This run uses the IHP SG13G2 PDK with a modified .lib file. The gates' delay, capacitance and power values were changed, so the results differ from those of the original IHP SG13G2. The other PDK files (.lef, .gds, wire RC) are unchanged.

==> src/rtl/qformat_requantize.sv <==
// Streaming requantizer: signed Q(2I).(2F) product -> signed Q(I).(F) value.
// Two-stage valid/ready pipeline (round/shift, then saturate) with a sticky saturation counter.
module qformat_requantize #(
   parameter int unsigned NUM_FIXED_BITS      = 8,
   parameter int unsigned NUM_FRACTIONAL_BITS = 8,
   parameter int unsigned ROUND               = 1,
   parameter int unsigned SAT_COUNT_BITS      = 16
) (
   input  logic                                                         clock,
   input  logic                                                         reset,
   input  logic                                                         in_valid,
   output logic                                                         in_ready,
   input  logic [2*(NUM_FIXED_BITS+NUM_FRACTIONAL_BITS)-1:0]            in_product,
   output logic                                                         out_valid,
   input  logic                                                         out_ready,
   output logic [NUM_FIXED_BITS+NUM_FRACTIONAL_BITS-1:0]                out_value,
   output logic                                                         out_saturated,
   input  logic                                                         clear_count,
   output logic [SAT_COUNT_BITS-1:0]                                    sat_count
);

   localparam int unsigned T  = NUM_FIXED_BITS + NUM_FRACTIONAL_BITS;
   localparam int unsigned F  = NUM_FRACTIONAL_BITS;
   localparam int unsigned PW = 2 * T;
   localparam int unsigned SW = PW + 1;
   localparam int unsigned QW = SW - F;

   localparam logic signed [QW-1:0] MAX_Q   = {{(QW-T+1){1'b0}}, {(T-1){1'b1}}};
   localparam logic signed [QW-1:0] MIN_Q   = {{(QW-T+1){1'b1}}, {(T-1){1'b0}}};
   localparam logic        [SW-1:0] RND_ADD = (ROUND != 0) ? (SW'(1) << (F - 1)) : '0;

   logic                 s1_valid;
   logic signed [QW-1:0] s1_q;
   logic                 s1_adv;
   logic                 s2_adv;
   logic        [SW-1:0] sum;
   logic signed [QW-1:0] s1_next;
   logic                 unused_frac;
   logic        [T-1:0]  sat_value;
   logic                 sat_flag;

   // Handshake: a stage advances when it is empty or its consumer advances.
   assign s2_adv   = !out_valid || out_ready;
   assign s1_adv   = !s1_valid || s2_adv;
   assign in_ready = s1_adv;

   // Sign-extend, add the half-LSB, then keep the upper bits (arithmetic shift by F).
   assign sum         = {in_product[PW-1], in_product} + RND_ADD;
   assign s1_next     = $signed(sum[SW-1:F]);
   assign unused_frac = ^sum[F-1:0];

   always_comb begin
      sat_flag  = 1'b0;
      sat_value = s1_q[T-1:0];
      if (s1_q > MAX_Q) begin
         sat_flag  = 1'b1;
         sat_value = MAX_Q[T-1:0];
      end else if (s1_q < MIN_Q) begin
         sat_flag  = 1'b1;
         sat_value = MIN_Q[T-1:0];
      end
   end

   always_ff @(posedge clock or negedge reset) begin
      if (!reset) begin
         s1_valid <= 1'b0;
         s1_q     <= '0;
      end else if (s1_adv) begin
         s1_valid <= in_valid;
         if (in_valid) s1_q <= s1_next;
      end
   end

   // Output register only loads real data so a held or drained value stays put.
   always_ff @(posedge clock or negedge reset) begin
      if (!reset) begin
         out_valid     <= 1'b0;
         out_value     <= '0;
         out_saturated <= 1'b0;
      end else if (s2_adv) begin
         out_valid <= s1_valid;
         if (s1_valid) begin
            out_value     <= sat_value;
            out_saturated <= sat_flag;
         end
      end
   end

   // Clear wins over a same-cycle increment; counter sticks at all-ones.
   always_ff @(posedge clock or negedge reset) begin
      if (!reset) begin
         sat_count <= '0;
      end else if (clear_count) begin
         sat_count <= '0;
      end else if (out_valid && out_ready && out_saturated && !(&sat_count)) begin
         sat_count <= sat_count + SAT_COUNT_BITS'(1);
      end
   end

endmodule

==> config.mk <==
export PLATFORM = ihp-sg13g2
export DESIGN_NAME = qformat_requantize
export DESIGN_NICKNAME = d
export VERILOG_FILES = /design/src/rtl/qformat_requantize.sv
export SDC_FILE = /design/constraint.sdc
export NUM_CORES = 1
export LEC_CHECK = 0
export BUFFER_PORTS_ARGS = -buffer_cell sg13g2_buf_4
export CORE_AREA = 18 18 134 137
export DETAILED_ROUTE_END_ITERATION = 8
export DIE_AREA = 0 0 152 155
export LIB_FILES = /design/modified/sg13g2_stdcell_typ_1p20V_25C.lib
export PLACE_DENSITY = 0.69
export SETUP_SLACK_MARGIN = 0.3
export SLEW_MARGIN = 0
export SYNTH_ARGS = -nofsm -noshare
export SYNTH_HDL_FRONTEND = slang
export SYNTH_SLANG_ARGS = --single-unit
export TNS_END_PERCENT = 20
==> constraint.sdc <==
create_clock -name clock -period 1.92 [get_ports clock]
set_input_delay 0.576 -clock clock [delete_from_list [all_inputs] [get_ports clock]]
set_output_delay 0.576 -clock clock [all_outputs]
set_load 0.03 [all_outputs]
==> ihp-sg13g2_excerpts/config.mk <==
# Excerpt of ihp-sg13g2/config.mk
# A value set with ?= is a default, which the design's own settings replace.
export DONT_USE_CELLS += \
sg13g2_lgcp_1 \
sg13g2_sighold \
sg13g2_slgcp_1 \
sg13g2_dfrbp_2
export CORE_MARGIN ?= 17.5
export PLACE_DENSITY ?= 0.65
export MIN_ROUTING_LAYER    ?= Metal2
export MAX_ROUTING_LAYER    ?= Metal5
==> ihp-sg13g2_excerpts/tech.lef <==
# Excerpt of ihp-sg13g2/lef/sg13g2_tech.lef
LAYER Metal1
  TYPE ROUTING ;
  DIRECTION HORIZONTAL ;
  PITCH 0.42 ;
  WIDTH 0.16 ;
END Metal1
LAYER Metal2
  TYPE ROUTING ;
  DIRECTION VERTICAL ;
  PITCH 0.48 ;
  WIDTH 0.20 ;
END Metal2
LAYER Metal3
  TYPE ROUTING ;
  DIRECTION HORIZONTAL ;
  PITCH 0.42 ;
  WIDTH 0.20 ;
END Metal3
LAYER Metal4
  TYPE ROUTING ;
  DIRECTION VERTICAL ;
  PITCH 0.48 ;
  WIDTH 0.20 ;
END Metal4
LAYER Metal5
  TYPE ROUTING ;
  DIRECTION HORIZONTAL ;
  PITCH 0.42 ;
  WIDTH 0.20 ;
END Metal5
# Excerpt of ihp-sg13g2/lef/sg13g2_stdcell.lef
SITE CoreSite
  CLASS CORE ;
  SIZE 0.48 BY 3.78 ;
END CoreSite
==> ihp-sg13g2_excerpts/setRC.tcl <==
# Excerpt of ihp-sg13g2/setRC.tcl
# Resistance in kohm and capacitance in pF, per um of wire. Final timing uses extracted values instead.
set_layer_rc -layer Metal2 -resistance 2.53519E-03 -capacitance 1.69121E-04
set_layer_rc -layer Metal3 -resistance 1.54329E-03 -capacitance 1.82832E-04
set_layer_rc -layer Metal4 -resistance 6.31424E-04 -capacitance 1.66454E-04
set_layer_rc -layer Metal5 -resistance 6.84051E-04 -capacitance 8.57431E-05
set_wire_rc -signal -resistance 2.07259E-03 -capacitance 1.73072E-04
set_wire_rc -clock -resistance 2.48603E-03 -capacitance 1.44812E-04
==> ihp-sg13g2_excerpts/modified/cells.lib <==
/* modified .lib: these are not the original PDK's values */
/* Excerpt of the modified library that the flow read. It holds, for a selection of cell families,
   the type with the most instances after synthesis of the first run. It also covers part of the
   worst setup path after synthesis of the first run. Some of that path's arcs have their delay
   table, with only the index points near the path's slews and loads. The other tables are samples,
   cut to their first index points. Other cells, attributes and tables are omitted. */
/* /design/modified/sg13g2_stdcell_typ_1p20V_25C.lib (modified) */
library (sg13g2_stdcell_typ_1p20V_25C) {
  delay_model : table_lookup;
  capacitive_load_unit (1,pf);
  leakage_power_unit : "1pW";
  time_unit : "1ns";
  voltage_unit : "1V";
  nom_voltage : 1.2;
  power_lut_template (POWER_7x7ds1) {
    variable_1 : input_transition_time;
    variable_2 : total_output_net_capacitance;
  }
  lu_table_template (TIMING_DELAY_7x7ds1) {
    variable_1 : input_net_transition;
    variable_2 : total_output_net_capacitance;
  }
  power_lut_template (passive_POWER_7x1ds1) {
    variable_1 : input_transition_time;
  }
  cell (sg13g2_a21oi_1) {
    area : 9.072;
    cell_leakage_power : 70.9757;
    pin (Y) {
      direction : "output";
      function : "!((A1*A2)+B1)";
      timing () {
        related_pin : "A1";
        timing_sense : negative_unate;
        timing_type : combinational;
        cell_rise (TIMING_DELAY_7x7ds1) {
          index_1 ("0.0186, 0.0966, 0.174");
          index_2 ("0.001, 0.0234");
          values ( \
            "0.0440956, 0.167981", \
            "0.0682889, 0.198492", \
            "0.0815324, 0.224145" \
          );
        }
      }
    }
    pin (A1) {
      direction : "input";
      capacitance : 0.00322489;
    }
    pin (A2) {
      direction : "input";
      capacitance : 0.00326295;
    }
    pin (B1) {
      direction : "input";
      capacitance : 0.00307977;
    }
  }
  cell (sg13g2_and3_1) {
    area : 12.7008;
    cell_leakage_power : 129.063;
    pin (X) {
      direction : "output";
      function : "(A*B*C)";
      timing () {
        related_pin : "A";
        timing_sense : positive_unate;
        timing_type : combinational;
        cell_rise (TIMING_DELAY_7x7ds1) {
          index_1 ("0.0186, 0.0966");
          index_2 ("0.001, 0.0234");
          values ( \
            "0.105183, 0.193644", \
            "0.142389, 0.231447" \
          );
        }
      }
    }
    pin (A) {
      direction : "input";
      capacitance : 0.00258643;
    }
    pin (B) {
      direction : "input";
      capacitance : 0.0025647;
    }
    pin (C) {
      direction : "input";
      capacitance : 0.00257293;
    }
  }
  cell (sg13g2_buf_1) {
    area : 7.2576;
    cell_leakage_power : 71.7061;
    pin (X) {
      direction : "output";
      function : "A";
    }
    pin (A) {
      direction : "input";
      capacitance : 0.00285187;
    }
  }
  cell (sg13g2_buf_4) {
    area : 14.5152;
    pin (X) {
      direction : "output";
      function : "A";
      timing () {
        related_pin : "A";
        timing_sense : positive_unate;
        timing_type : combinational;
        cell_fall (TIMING_DELAY_7x7ds1) {
          index_1 ("0.0186, 0.0966");
          index_2 ("0.001, 0.0936");
          values ( \
            "0.0880469, 0.178571", \
            "0.140782, 0.232728" \
          );
        }
      }
    }
    pin (A) {
      direction : "input";
      capacitance : 0.00466471;
    }
  }
  cell (sg13g2_dfrbpq_1) {
    area : 48.9888;
    cell_leakage_power : 321.625;
    pin (Q) {
      direction : "output";
      function : "IQ";
      timing () {
        related_pin : "CLK";
        timing_sense : non_unate;
        timing_type : rising_edge;
        cell_rise (TIMING_DELAY_7x7ds1) {
          index_1 ("0.0186, 0.0966, 0.174");
          index_2 ("0.001, 0.0234");
          values ( \
            "0.184448, 0.261436", \
            "0.228782, 0.306448", \
            "0.259071, 0.336595" \
          );
        }
      }
    }
    pin (CLK) {
      direction : "input";
      capacitance : 0.00335131;
      internal_power () {
        rise_power (passive_POWER_7x1ds1) {
          index_1 ("0.0186, 0.0966");
          values ( \
            "0.0175644, 0.0169502" \
          );
        }
      }
    }
    pin (D) {
      direction : "input";
      capacitance : 0.00171774;
    }
    pin (RESET_B) {
      direction : "input";
      capacitance : 0.00615486;
    }
    ff (IQ,IQN) {
      clear : "RESET_B'";
      clocked_on : "CLK";
      next_state : "D";
    }
  }
  cell (sg13g2_inv_1) {
    area : 5.4432;
    cell_leakage_power : 30.2415;
    pin (Y) {
      direction : "output";
      function : "!(A)";
      timing () {
        related_pin : "A";
        timing_sense : negative_unate;
        timing_type : combinational;
        cell_rise (TIMING_DELAY_7x7ds1) {
          index_1 ("0.0186, 0.0966, 0.174");
          index_2 ("0.001, 0.0234");
          values ( \
            "0.024472, 0.101027", \
            "0.0474017, 0.151581", \
            "0.0588566, 0.191626" \
          );
        }
      }
    }
    pin (A) {
      direction : "input";
      capacitance : 0.00346961;
    }
  }
  cell (sg13g2_mux2_1) {
    area : 18.144;
    cell_leakage_power : 142.877;
    pin (X) {
      direction : "output";
      function : "(!S*A0)+(S*A1)";
      timing () {
        related_pin : "A0";
        timing_sense : positive_unate;
        timing_type : combinational;
        cell_rise (TIMING_DELAY_7x7ds1) {
          index_1 ("0.0186, 0.0966, 0.174");
          index_2 ("0.001, 0.0234");
          values ( \
            "0.0839835, 0.159055", \
            "0.121735, 0.19716", \
            "0.147425, 0.2238" \
          );
        }
      }
    }
    pin (A0) {
      direction : "input";
      capacitance : 0.00316983;
    }
    pin (A1) {
      direction : "input";
      capacitance : 0.00328846;
    }
    pin (S) {
      direction : "input";
      capacitance : 0.00575735;
    }
  }
  cell (sg13g2_nand2_1) {
    area : 7.2576;
    cell_leakage_power : 60.9342;
    pin (Y) {
      direction : "output";
      function : "!(A*B)";
      internal_power () {
        related_pin : "B";
        rise_power (POWER_7x7ds1) {
          index_1 ("0.0186, 0.0966");
          index_2 ("0.001, 0.0234");
          values ( \
            "0.00295395, 0.00317737", \
            "0.00272294, 0.00297123" \
          );
        }
      }
    }
    pin (A) {
      direction : "input";
      capacitance : 0.0032611;
    }
    pin (B) {
      direction : "input";
      capacitance : 0.00336528;
    }
  }
  cell (sg13g2_nand3_1) {
    area : 9.072;
    pin (Y) {
      direction : "output";
      function : "!(A*B*C)";
      timing () {
        related_pin : "B";
        timing_sense : negative_unate;
        timing_type : combinational;
        cell_fall (TIMING_DELAY_7x7ds1) {
          index_1 ("0.0966, 0.174");
          index_2 ("0.001, 0.0234");
          values ( \
            "0.117365, 0.330136", \
            "0.142727, 0.376824" \
          );
        }
      }
    }
    pin (A) {
      direction : "input";
      capacitance : 0.00325414;
    }
    pin (B) {
      direction : "input";
      capacitance : 0.00340072;
    }
    pin (C) {
      direction : "input";
      capacitance : 0.00336646;
    }
  }
  cell (sg13g2_nand4_1) {
    area : 10.8864;
    pin (Y) {
      direction : "output";
      function : "!(A*B*C*D)";
      timing () {
        related_pin : "D";
        timing_sense : negative_unate;
        timing_type : combinational;
        cell_fall (TIMING_DELAY_7x7ds1) {
          index_1 ("0.0186, 0.0966, 0.174");
          index_2 ("0.001, 0.0234, 0.039");
          values ( \
            "0.122775, 0.386117, 0.56749", \
            "0.161015, 0.429178, 0.611085", \
            "0.18722, 0.463885, 0.646588" \
          );
        }
      }
    }
    pin (A) {
      direction : "input";
      capacitance : 0.00324426;
    }
    pin (B) {
      direction : "input";
      capacitance : 0.00340168;
    }
    pin (C) {
      direction : "input";
      capacitance : 0.00342285;
    }
    pin (D) {
      direction : "input";
      capacitance : 0.00338925;
    }
  }
  cell (sg13g2_nor3_1) {
    area : 9.072;
    cell_leakage_power : 66.5589;
    pin (Y) {
      direction : "output";
      function : "!(A+B+C)";
      timing () {
        related_pin : "A";
        timing_sense : negative_unate;
        timing_type : combinational;
        cell_rise (TIMING_DELAY_7x7ds1) {
          index_1 ("0.0186, 0.0966, 0.174");
          index_2 ("0.001, 0.0234, 0.039");
          values ( \
            "0.0713929, 0.25631, 0.383292", \
            "0.0951762, 0.281775, 0.409155", \
            "0.10962, 0.301955, 0.429534" \
          );
        }
      }
    }
    pin (A) {
      direction : "input";
      capacitance : 0.00252922;
    }
    pin (B) {
      direction : "input";
      capacitance : 0.0025387;
    }
    pin (C) {
      direction : "input";
      capacitance : 0.00243496;
    }
  }
  cell (sg13g2_o21ai_1) {
    area : 9.072;
    cell_leakage_power : 79.7832;
    pin (Y) {
      direction : "output";
      function : "!((A1+A2)*B1)";
      timing () {
        related_pin : "A1";
        timing_sense : negative_unate;
        timing_type : combinational;
        cell_rise (TIMING_DELAY_7x7ds1) {
          index_1 ("0.0186, 0.0966");
          index_2 ("0.001, 0.0234, 0.039");
          values ( \
            "0.0855571, 0.286243, 0.42366", \
            "0.122046, 0.327721, 0.4655" \
          );
        }
      }
      internal_power () {
        related_pin : "B1";
        rise_power (POWER_7x7ds1) {
          index_1 ("0.0186, 0.0966");
          index_2 ("0.001, 0.0234");
          values ( \
            "0.00253743, 0.0033069", \
            "0.00230764, 0.00295326" \
          );
        }
      }
    }
    pin (A1) {
      direction : "input";
      capacitance : 0.00394471;
    }
    pin (A2) {
      direction : "input";
      capacitance : 0.0039085;
    }
    pin (B1) {
      direction : "input";
      capacitance : 0.00375527;
    }
  }
  cell (sg13g2_or4_1) {
    area : 14.5152;
    cell_leakage_power : 125.35;
    pin (X) {
      direction : "output";
      function : "(A+B+C+D)";
      timing () {
        related_pin : "A";
        timing_sense : positive_unate;
        timing_type : combinational;
        cell_fall (TIMING_DELAY_7x7ds1) {
          index_1 ("0.3294, 0.6408, 1.263");
          index_2 ("0.001, 0.0234, 0.039");
          values ( \
            "0.329662, 0.443612, 0.497145", \
            "0.3783, 0.498363, 0.553762", \
            "0.435031, 0.569416, 0.628202" \
          );
        }
      }
    }
    pin (A) {
      direction : "input";
      capacitance : 0.00307954;
    }
    pin (B) {
      direction : "input";
      capacitance : 0.00297161;
    }
    pin (C) {
      direction : "input";
      capacitance : 0.00293262;
    }
    pin (D) {
      direction : "input";
      capacitance : 0.00283493;
    }
  }
  cell (sg13g2_xnor2_1) {
    area : 14.5152;
    cell_leakage_power : 124.651;
    pin (Y) {
      direction : "output";
      function : "!(A^B)";
      timing () {
        related_pin : "A";
        timing_sense : non_unate;
        timing_type : combinational;
        cell_rise (TIMING_DELAY_7x7ds1) {
          index_1 ("0.0186, 0.0966, 0.174");
          index_2 ("0.001, 0.0234, 0.039");
          values ( \
            "0.0467806, 0.160317, 0.237658", \
            "0.0704665, 0.187981, 0.265636", \
            "0.0851806, 0.211876, 0.290201" \
          );
        }
      }
    }
    pin (A) {
      direction : "input";
      capacitance : 0.00702724;
    }
    pin (B) {
      direction : "input";
      capacitance : 0.00636039;
    }
  }
}
(results with the modified .lib)
* Use of the excerpt's cells after synthesis of the first run
Instances and area:
- dfrbpq_1 | count 60, area of all instances 2939.3 sq um
- nand2_1 | count 55, area of all instances 399.2 sq um
- o21ai_1 | count 44, area of all instances 399.2 sq um
- a21oi_1 | count 25, area of all instances 226.8 sq um
- nand3_1 | count 24, area of all instances 217.7 sq um
- and3_1 | count 14, area of all instances 177.8 sq um
- nor3_1 | count 14, area of all instances 127.0 sq um
- buf_1 | count 14, area of all instances 101.6 sq um
- nand4_1 | count 13, area of all instances 141.5 sq um
- or4_1 | count 12, area of all instances 174.2 sq um
- xnor2_1 | count 10, area of all instances 145.2 sq um
- inv_1 | count 9, area of all instances 49.0 sq um
- mux2_1 | count 3, area of all instances 54.4 sq um
- buf_4 | count 3, area of all instances 43.5 sq um
- other types (15) | count 52, area of all instances 593.3 sq um
- total | count 352, area of all instances 5789.7 sq um

* Worst setup path after synthesis of the first run, arc by arc
Ideal clock, no wire load.
Launch: kind input-to-reg, input arrival 0.5760 ns
Arc by arc:
- nand4_1 | timing arc D->Y, edge in and out rise->fall, slew at the input 0.0000 ns, fanout 8, load 0.0210 pF, arc delay 0.3477 ns
- or4_1 | timing arc A->X, edge in and out fall->fall, slew at the input 0.3824 ns, fanout 3, load 0.0118 pF, arc delay 0.3934 ns
- buf_4 | timing arc A->X, edge in and out fall->fall, slew at the input 0.0932 ns, fanout 10, load 0.0294 pF, arc delay 0.1666 ns
- o21ai_1 | timing arc A1->Y, edge in and out fall->rise, slew at the input 0.0552 ns, fanout 2, load 0.0068 pF, arc delay 0.1555 ns
- nand3_1 | timing arc B->Y, edge in and out rise->fall, slew at the input 0.1573 ns, fanout 1, load 0.0017 pF, arc delay 0.1447 ns
End of the path: arrival time 1.7839 ns, required time 1.7536 ns, slack -0.0303 ns

(results with the modified .lib)
==> impl_metrics.toml, run 1 <==
[synthesis]
ys_warn_count = 1
synth.distinct_cells = 29
syn_avg_cell_area_um2 = 16.4
synth_top_area_share_pct = 50.8
ys_ff_latch = 60
synth.area.top_cells = "dfrbpq_1 (51%), nand2_1 (6.9%), o21ai_1 (6.9%)"
yosysSeqAreaShare_pct = 50.8
synthCells = 352
synth_simple_gate_area_share_pct = 28.6
synth_xor_area_share_pct = 3.51
yosys.area.top_type = "dfrbpq_1"
synth_comb_area_leader = "simple AND/OR/NAND/NOR gates"
synth_compound_area_share_pct = 11.7
syn-num-nets = 389
synth.area.mux_share_pct = 0.940
mappedNetlistArea_um2 = 5790

[cts]
root_buffer = "buf_4"
clk_pin_slew_ns = 0.05
cts_htree_levels = 4
cts_tree = "done"
cts_sinks = 60
cts-buffers-inserted = 17
clk-insertion-delay-late_ns = 0.54
clockBufferDepth = 2

[grt]
antenna_found_initial = 0
grt_usage_pct = 6.45
grt_max_degree = 17
grt_pass1_wl_mm = 17.4
grt_pass1_vias = 2895
grt_overflow = 0

[cells_and_area]
nets = 513
final_common_cell = "buf_4"
final_cell_mix = "buf_4 (49), buf_8 (47), o21ai_1 (44), dfrbpq_1 (43), buf_1 (37)"
diodes = 0
syn2layout_area_growth_pct = 38.3
finalInstanceArea_um2 = 8010
fill_cells = 729
post_layout_nonfiller_instances = 478
drive_gt1_share_pct = 31.0

[power]
switching_share_pct = 15.4
power_switching_uw = 771
seq_power_share_pct = 61.2
ir_drop_mv = 4.39
pwr-share-clk_pct = 25.7
combPwrFrac_pct = 13.0
power.density_nw_per_um2 = 625
internal-power_mw = 4.23
cellLeakagePower_nw = 355

[die]
dieWidth_um = 152
core_um2 = 13600
rows = 31
die_area_um2 = 23600
start_util_pct = 42.7
ioPinCount = 72
die_y_um = 155
taps = 0

[place]
gp_congestion = 0.512
portBuffers = 64
place_hpwl_mm = 8.54
placed_cells = 451
dpl_cell_area_um2 = 7030

[detailed_routing]
via_per_inst = 6.12
ant_nets = 0
detail_route.iter0.violations = 235
first_pass_iters = 4
drc = 0
via_count = 2926
wl_per_cell_um = 23.3
routed_wirelength_mm = 11.2

[sta]
fin_worst_skew_ns = 0.00453
hold_violations = 0
finalSetupViolCount = 0
fin_crit_sh_pct = 96.3
fmax_mhz = 541
worst_slew_pin_slew_ns = 0.394
final_max_slew_viol_count = 0
rsz0062_at_grt = "yes"
max_slew_margin_pct = 84.3
drv_fanout = 1
fin_crit_ns = 1.85

[critical_path]
cp.required_ns = 1.34
worstPathArrival_ns = 1.27
setup.worst_path.end_class = "primary output"
start_kind = "register"
crit_fanout = 5
crit_type = "register to primary output"

[outcome]
outcome = "finished, violations left"
failed_checks = "fanout limit"

[run]
maxCapViolations = 0

[worst_hold_path]
min_path_type = "input port to async pin"
metal layers:
layer,up-vias,global-route usage [%],wire (um)
Metal5,-,0,0
Metal4,0,0,226
Metal3,49,9.95,4870
Metal2,1313,16.7,6060
Metal1,1564,-,-
state kept, by name, summed over array words and instances, names as in the netlist:
name and count:
out_saturated 1, out_valid 1, out_value 16, s1_q 25, s1_valid 1, sat_count 16
Yosys cell counts (all sizes together):
master and number:
a21o 1, a21oi 25, a221oi 2, a22oi 1, and2 8, and3 14
and4 11, buf 21, dfrbpq 60, inv 9, mux2 3, nand2 55
nand2b 3, nand3 24, nand3b 1, nand4 13, nor2 10, nor2b 4
nor3 14, nor4 2, o21ai 44, or3 1, or4 12, xnor2 10
xor2 4
critical path, cell delays in order (launching register included):
cell and delay (ns):
dfrbpq_2 0.25, nand3b_1 0.25, buf_4 0.23
path summary, 6_finish.rpt:
kind | from | endpoint | slack (ns) | cells past startpoint
hold / removal | reset | out_value[7] | 0.31 | 1
max in group asynchronous | reset | s1_q[10] | 1.02 | 3
setup reg to reg | out_valid | s1_q[23] | 0.31 | 7
setup / recovery | out_valid | in_ready | 0.07 | 2
hold reg to reg | s1_q[0] | s1_q[0] | 0.37 | 2
min in group clock | in_product[11] | s1_q[3] | 0.33 | 3
logic make-up after synthesis:
kind of cell	after synthesis
and+or+nand+nor	172
AOI/OAI and AO/OA	73
DFF	60
buffers and inverters	30
xor gates and xnor gates	14
muxes	3
final cells by class:
class                           instances  area [um^2]  area share, %
Sequential cell                        60         2970           37.1
Multi-Input combinational cell        262         2680           33.4
Timing Repair Buffer                  126         1900           23.7
Clock buffer                           17          392           4.89
Inverter                                9         49.0          0.612
Clock inverter                          4         21.8          0.272
power groups by stage:
| stage | combinational (mW) | clock, mW | sequential (mW) |
|---|---|---|---|
| final | 0.652 | 1.29 | 3.07 |
| after global routing | 0.699 | 1.37 | 3.08 |
| after CTS | 0.559 | 1.31 | 3.05 |
| after detailed placement | 0.556 | 0 | 3.09 |
| after global placement | 0.546 | 0 | 3.08 |
| after floorplan | 0.188 | 0 | 3.14 |
metrics by stage:
stage	setup TNS (ns)	util (%)	hold slack (ns)	power (mW)	worst slack, ns
6_report	0	59.1	0.311	5.00	0.0703
5_1_grt	-0.0420	59.1	0.281	5.15	-0.0420
4_1_cts	0	55.0	0.298	4.91	0.0169
3_5_place_dp	-3.16	51.9	0.347	3.64	-0.150
3_3_place_gp	-2.63	51.9	0.346	3.63	-0.123
2_1_floorplan	0	-	0.341	3.33	0.00840
what timing repair did:
| action | in CTS | in global routing |
|---|---|---|
| gates resized for setup | 1 | 81 |
| pin swaps | 1 | 10 |
| cloned | 0 | 0 |
| setup buffers | 1 | 5 |
| setup endpoints to repair | 34 | 48 |
| hold buffers | 0 | 0 |
No activity file was read; power rests on OpenSTA's default activity.
==> inputs of run 2 (changes only) <==
CELL_PAD_IN_SITES_DETAIL_PLACEMENT = 2   (was unset)
CELL_PAD_IN_SITES_GLOBAL_PLACEMENT = 2   (was unset)
CORE_AREA = 18 18 141 144   (was 18 18 134 137)
DIE_AREA = 0 0 159 162   (was 0 0 152 155)
PLACE_DENSITY = unset   (was 0.69)
PLACE_DENSITY_LB_ADDON = 0.1   (was unset)
clock period = 2.2 ns   (was 1.92 ns; I/O delays follow)
(results with the modified .lib)
==> impl_metrics.toml, run 2 (same netlist as run 1, synthesis figures left out) <==
[cts]
cts_sinks = 60
clk_pin_slew_ns = 0.06
root_buffer = "buf_4"
clockBufferDepth = 2
hold_buffers = 0
cts-buffers-inserted = 17
clk-insertion-delay-late_ns = 0.55
cts_tree = "done"
cts_htree_levels = 4

[detailed_routing]
wl_metal4_um = 50
wl_per_cell_um = 27.6
routed_wirelength_mm = 12.7
first_pass_iters = 4
ant_nets = 0
detail_route.iter0.violations = 67
wl_metal2_mm = 6.91
wl_metal3_mm = 5.69
drc = 0
via_per_inst = 6.15
via_count = 2822

[grt]
antenna_found_initial = 0
grt_usage_pct = 7.02
grt_pass1_wl_mm = 20.6
grt_pass1_vias = 3184
grt_overflow = 0
grt_max_degree = 17

[power]
power.density_nw_per_um2 = 585
cellLeakagePower_nw = 480
seq_power_share_pct = 62.3
internal-power_mw = 3.60
switching_share_pct = 15.5
power_switching_uw = 661
pwr-share-clk_pct = 26.6
power_mw = 4.26
combPwrFrac_pct = 11.1
ir_drop_mv = 11.3

[die]
taps = 0
start_util_pct = 37.9
rows = 33
dieWidth_um = 159
die_y_um = 162
ioPinCount = 72
core_um2 = 15300
die_area_um2 = 25800

[critical_path]
rr_worst_depth = 7
rr_endpoint = "out_value[7]"
crit_type = "input port to primary output"
worstPathArrival_ns = 1.25
crit_fanout = 4
r2r-start = "out_valid"
setup.worst_path.end_class = "primary output"
cp.required_ns = 1.54
rrSetupSlack_ns = 0.56
cp-endpoint = "in_ready"
cp-startpoint = "out_ready"
start_kind = "input port"

[run]
maxCapViolations = 0

[outcome]
failed_checks = "fanout limit"
outcome = "finished, violations left"

[place]
dpl_cell_area_um2 = 6850
gp_congestion = 0.504
place_hpwl_mm = 10.2
portBuffers = 64

[cells_and_area]
final_common_cell = "buf_4"
fin_util_pct = 47.7
finalInstanceArea_um2 = 7290
drive_gt1_share_pct = 20.9
final_cell_mix = "buf_4 (65), dfrbpq_1 (58), nand2_1 (55), o21ai_1 (44), buf_1 (31)"
syn2layout_area_growth_pct = 25.9
nets = 494
diodes = 0
fill_cells = 973
reg_top3 = "s1_q (25), out_value (16), sat_count (16)"
largest_reg_flops = 25
largest-register = "s1_q"

[sta]
rsz0062_at_grt = "yes"
finalSetupViolCount = 0
fin_crit_sh_pct = 86.9
setup_tns_ns = 0
fin_worst_skew_ns = 0.00483
max_slew_margin_pct = 84.7
final_max_slew_viol_count = 0
drv_fanout = 1
hold_ws_ns = 0.298
fmax_mhz = 523
worst_slew_pin_slew_ns = 0.384
hold_violations = 0
fin_crit_ns = 1.91

[worst_hold_path]
worstHoldStart = "clear_count"
min_path_type = "input port to register"
==> run 2: worst min path at each step <==
stage | endpoint | slack (ns) | cells past startpoint
floorplan | s1_q[0] | 0.34 | 2
global placement | sat_count[4] | 0.35 | 2
detailed placement | sat_count[4] | 0.35 | 2
CTS | sat_count[6] | 0.29 | 2
global route | sat_count[6] | 0.27 | 2
finish | sat_count[6] | 0.30 | 2
==> run 2: worst max-delay path, cell delays in order <==
cell and delay, ns:
buf_4 0.09, nand3b_1 0.27, buf_4 0.23
==> run 2: final cells by class <==
cell class              count  area, um^2  share of cell area [%]
inverters                   9        49.0                   0.672
clock inverters             4        21.8                   0.299
clock buffers              17         392                    5.38
multi-input cells         262        2590                    35.5
flip-flops and latches     60        2940                    40.4
repair buffers            107        1290                    17.7
==> run 2: power by group through the flow <==
| stage | clock (mW) | sequential (mW) | combinational, mW |
|---|---|---|---|
| floorplan | 0 | 2.74 | 0.164 |
| global placement | 0 | 2.69 | 0.464 |
| detailed placement | 0 | 2.70 | 0.475 |
| CTS | 1.15 | 2.66 | 0.481 |
| global route | 1.21 | 2.67 | 0.513 |
| finish | 1.13 | 2.66 | 0.471 |
==> run 2: repair_timing <==
item                       4_1_cts  5_1_grt
pin swaps                        1        1
setup buffers                    3        0
setup endpoints to repair        1        2
gates resized for setup          2        0
==> run 2: per-stage QoR <==
step / cells / setup WS (ns)
floorplan: 352 / 0.204
global route: 459 / 0.166
detailed placement: 435 / -0.0319
global placement: 435 / 0.0499
CTS: 459 / 0.240
finish: 459 / 0.289
==> run 2: routing by layer <==
| layer | up-vias | part of all wire [%] | global-route usage [%] |
|---|---|---|---|
| Metal1 | 1524 | - | - |
| Metal4 | 0 | 0.40 | 0 |
| Metal2 | 1288 | 55 | 18.1 |
| Metal5 | - | 0 | 0 |
| Metal3 | 10 | 45 | 10.9 |
==> inputs of run 3 (changes only) <==
CORE_AREA = 18 18 140 143   (was 18 18 141 144)
CTS_BUF_LIST = sg13g2_buf_4 sg13g2_buf_8   (was unset)
DIE_AREA = 0 0 158 161   (was 0 0 159 162)
PLACE_DENSITY = 0.95   (was unset)
PLACE_DENSITY_LB_ADDON = unset   (was 0.1)
(results with the modified .lib)
==> impl_metrics.toml, run 3 (same netlist as run 1, synthesis figures left out) <==
[sta]
drv_fanout = 1
worst_slew_pin_slew_ns = 0.446
hold_ws_ns = 0.372
hold_violations = 0
fin_crit_ns = 1.88
fin_worst_skew_ns = 0.00370
setup_tns_ns = 0
fin_crit_sh_pct = 85.3
rsz0062_at_grt = "yes"
fmax_mhz = 533
final_max_slew_viol_count = 0
max_slew_margin_pct = 82.2
finalSetupViolCount = 0

[critical_path]
rr_endpoint = "s1_q[5]"
rr_worst_depth = 8
rrSetupSlack_ns = 0.44
crit_fanout = 3
crit_type = "register to primary output"
cp-startpoint = "s1_valid"
worstPathArrival_ns = 1.22
cp-endpoint = "in_ready"
setup.worst_path.end_class = "primary output"
r2r-start = "s1_valid"
start_kind = "register"
cp.required_ns = 1.54

[cts]
clk-insertion-delay-late_ns = 0.54
root_buffer = "buf_4"
hold_buffers = 0
cts_sinks = 60
clk_pin_slew_ns = 0.05
cts-buffers-inserted = 17
clockBufferDepth = 2
cts_tree = "done"
cts_htree_levels = 4

[die]
rows = 32
taps = 0
core_um2 = 14700
die_y_um = 161
die_area_um2 = 25400
ioPinCount = 72
dieWidth_um = 158
start_util_pct = 39.4

[place]
gp_congestion = 0.500
place_hpwl_mm = 10.4
portBuffers = 64

[worst_hold_path]
min_path_type = "register to register"

[power]
ir_drop_mv = 7.33
power.density_nw_per_um2 = 589
cellLeakagePower_nw = 450
power_mw = 4.28

[grt]
grt_usage_pct = 7.70
grt_pass1_wl_mm = 22.0
antenna_found_initial = 0
grt_pass1_vias = 3179
grt_overflow = 0
grt_max_degree = 17

[cells_and_area]
largest_reg_flops = 25
nets = 491
final_common_cell = "buf_4"
fill_cells = 926
drive_gt1_share_pct = 21.5
syn2layout_area_growth_pct = 25.5
reg_top3 = "s1_q (25), out_value (16), sat_count (16)"
largest-register = "s1_q"
final_cell_mix = "buf_4 (67), dfrbpq_1 (58), nand2_1 (54), o21ai_1 (44), buf_1 (27)"
diodes = 0

[outcome]
failed_checks = "fanout limit"
outcome = "finished, violations left"

[detailed_routing]
detail_route.iter0.violations = 133
via_per_inst = 6.59
first_pass_iters = 4
routed_wirelength_mm = 13.9
drc = 0
via_count = 3004
ant_nets = 0
wl_per_cell_um = 30.5

[run]
maxCapViolations = 0
==> run 3: cell count changes in the layout (fill, tap and decap cells not counted) <==
cell / before / now
buf_1: 31 / 27
buf_4: 65 / 67
buf_8: 18 / 17
nand2_1: 55 / 54
nand2_2: 0 / 1
==> run 3: critical path: stages, from the launching register on <==
cell	delay (ns)
dfrbpq_2	0.24
nand3b_1	0.15
buf_4	0.17
buf_8	0.12
==> run 3: worst min-delay path by stage <==
stage,startpoint,to,slack (ns),cells past startpoint
5_1_grt,in_product[14],s1_q[6],0.36,3
6_report,sat_count[4],sat_count[4],0.37,2
3_5_place_dp,sat_count[4],sat_count[4],0.36,2
4_1_cts,sat_count[4],sat_count[4],0.37,2
2_1_floorplan,s1_q[0],s1_q[0],0.34,2
3_3_place_gp,sat_count[4],sat_count[4],0.35,2
==> run 3: area by class of cell <==
cell class / count / area (um^2) / share of cell area (%)
Clock inverter: 4 / 21.8 / 0.300
Sequential cell: 60 / 2940 / 40.5
Clock buffer: 17 / 392 / 5.39
Inverter: 9 / 49.0 / 0.674
Multi-Input combinational cell: 262 / 2590 / 35.7
Timing Repair Buffer: 104 / 1270 / 17.4
==> run 3: per-layer routing <==
metal	vias up	GRT usage [%]	wire, um
Metal5	-	0	0
Metal4	0	0	166
Metal3	40	11.1	5770
Metal2	1442	20.6	7980
Metal1	1522	-	-
==> run 3: where the power goes <==
group,switching (mW),total (mW),internal (mW)
Combinational,0.253,0.484,0.231
Sequential,0.0680,2.66,2.60
Clock,0.362,1.13,0.772
==> run 3: what timing repair did <==
item                       in CTS  in global routing
gates resized for setup         2                  4
cloned                          0                  0
pin swaps                       1                  1
setup buffers                   2                  0
setup endpoints to repair       1                 13
==> run 3: stage by stage <==
step	std cells	util [%]	worst slack [ns]	area, um^2
after detailed placement	433	46.4	-0.0260	6810
after CTS	456	49.3	0.307	7250
after floorplan	352	-	0.204	5790
final	456	49.5	0.322	7270
after global routing	456	49.5	0.221	7270
after global placement	433	46.4	0.0805	6810
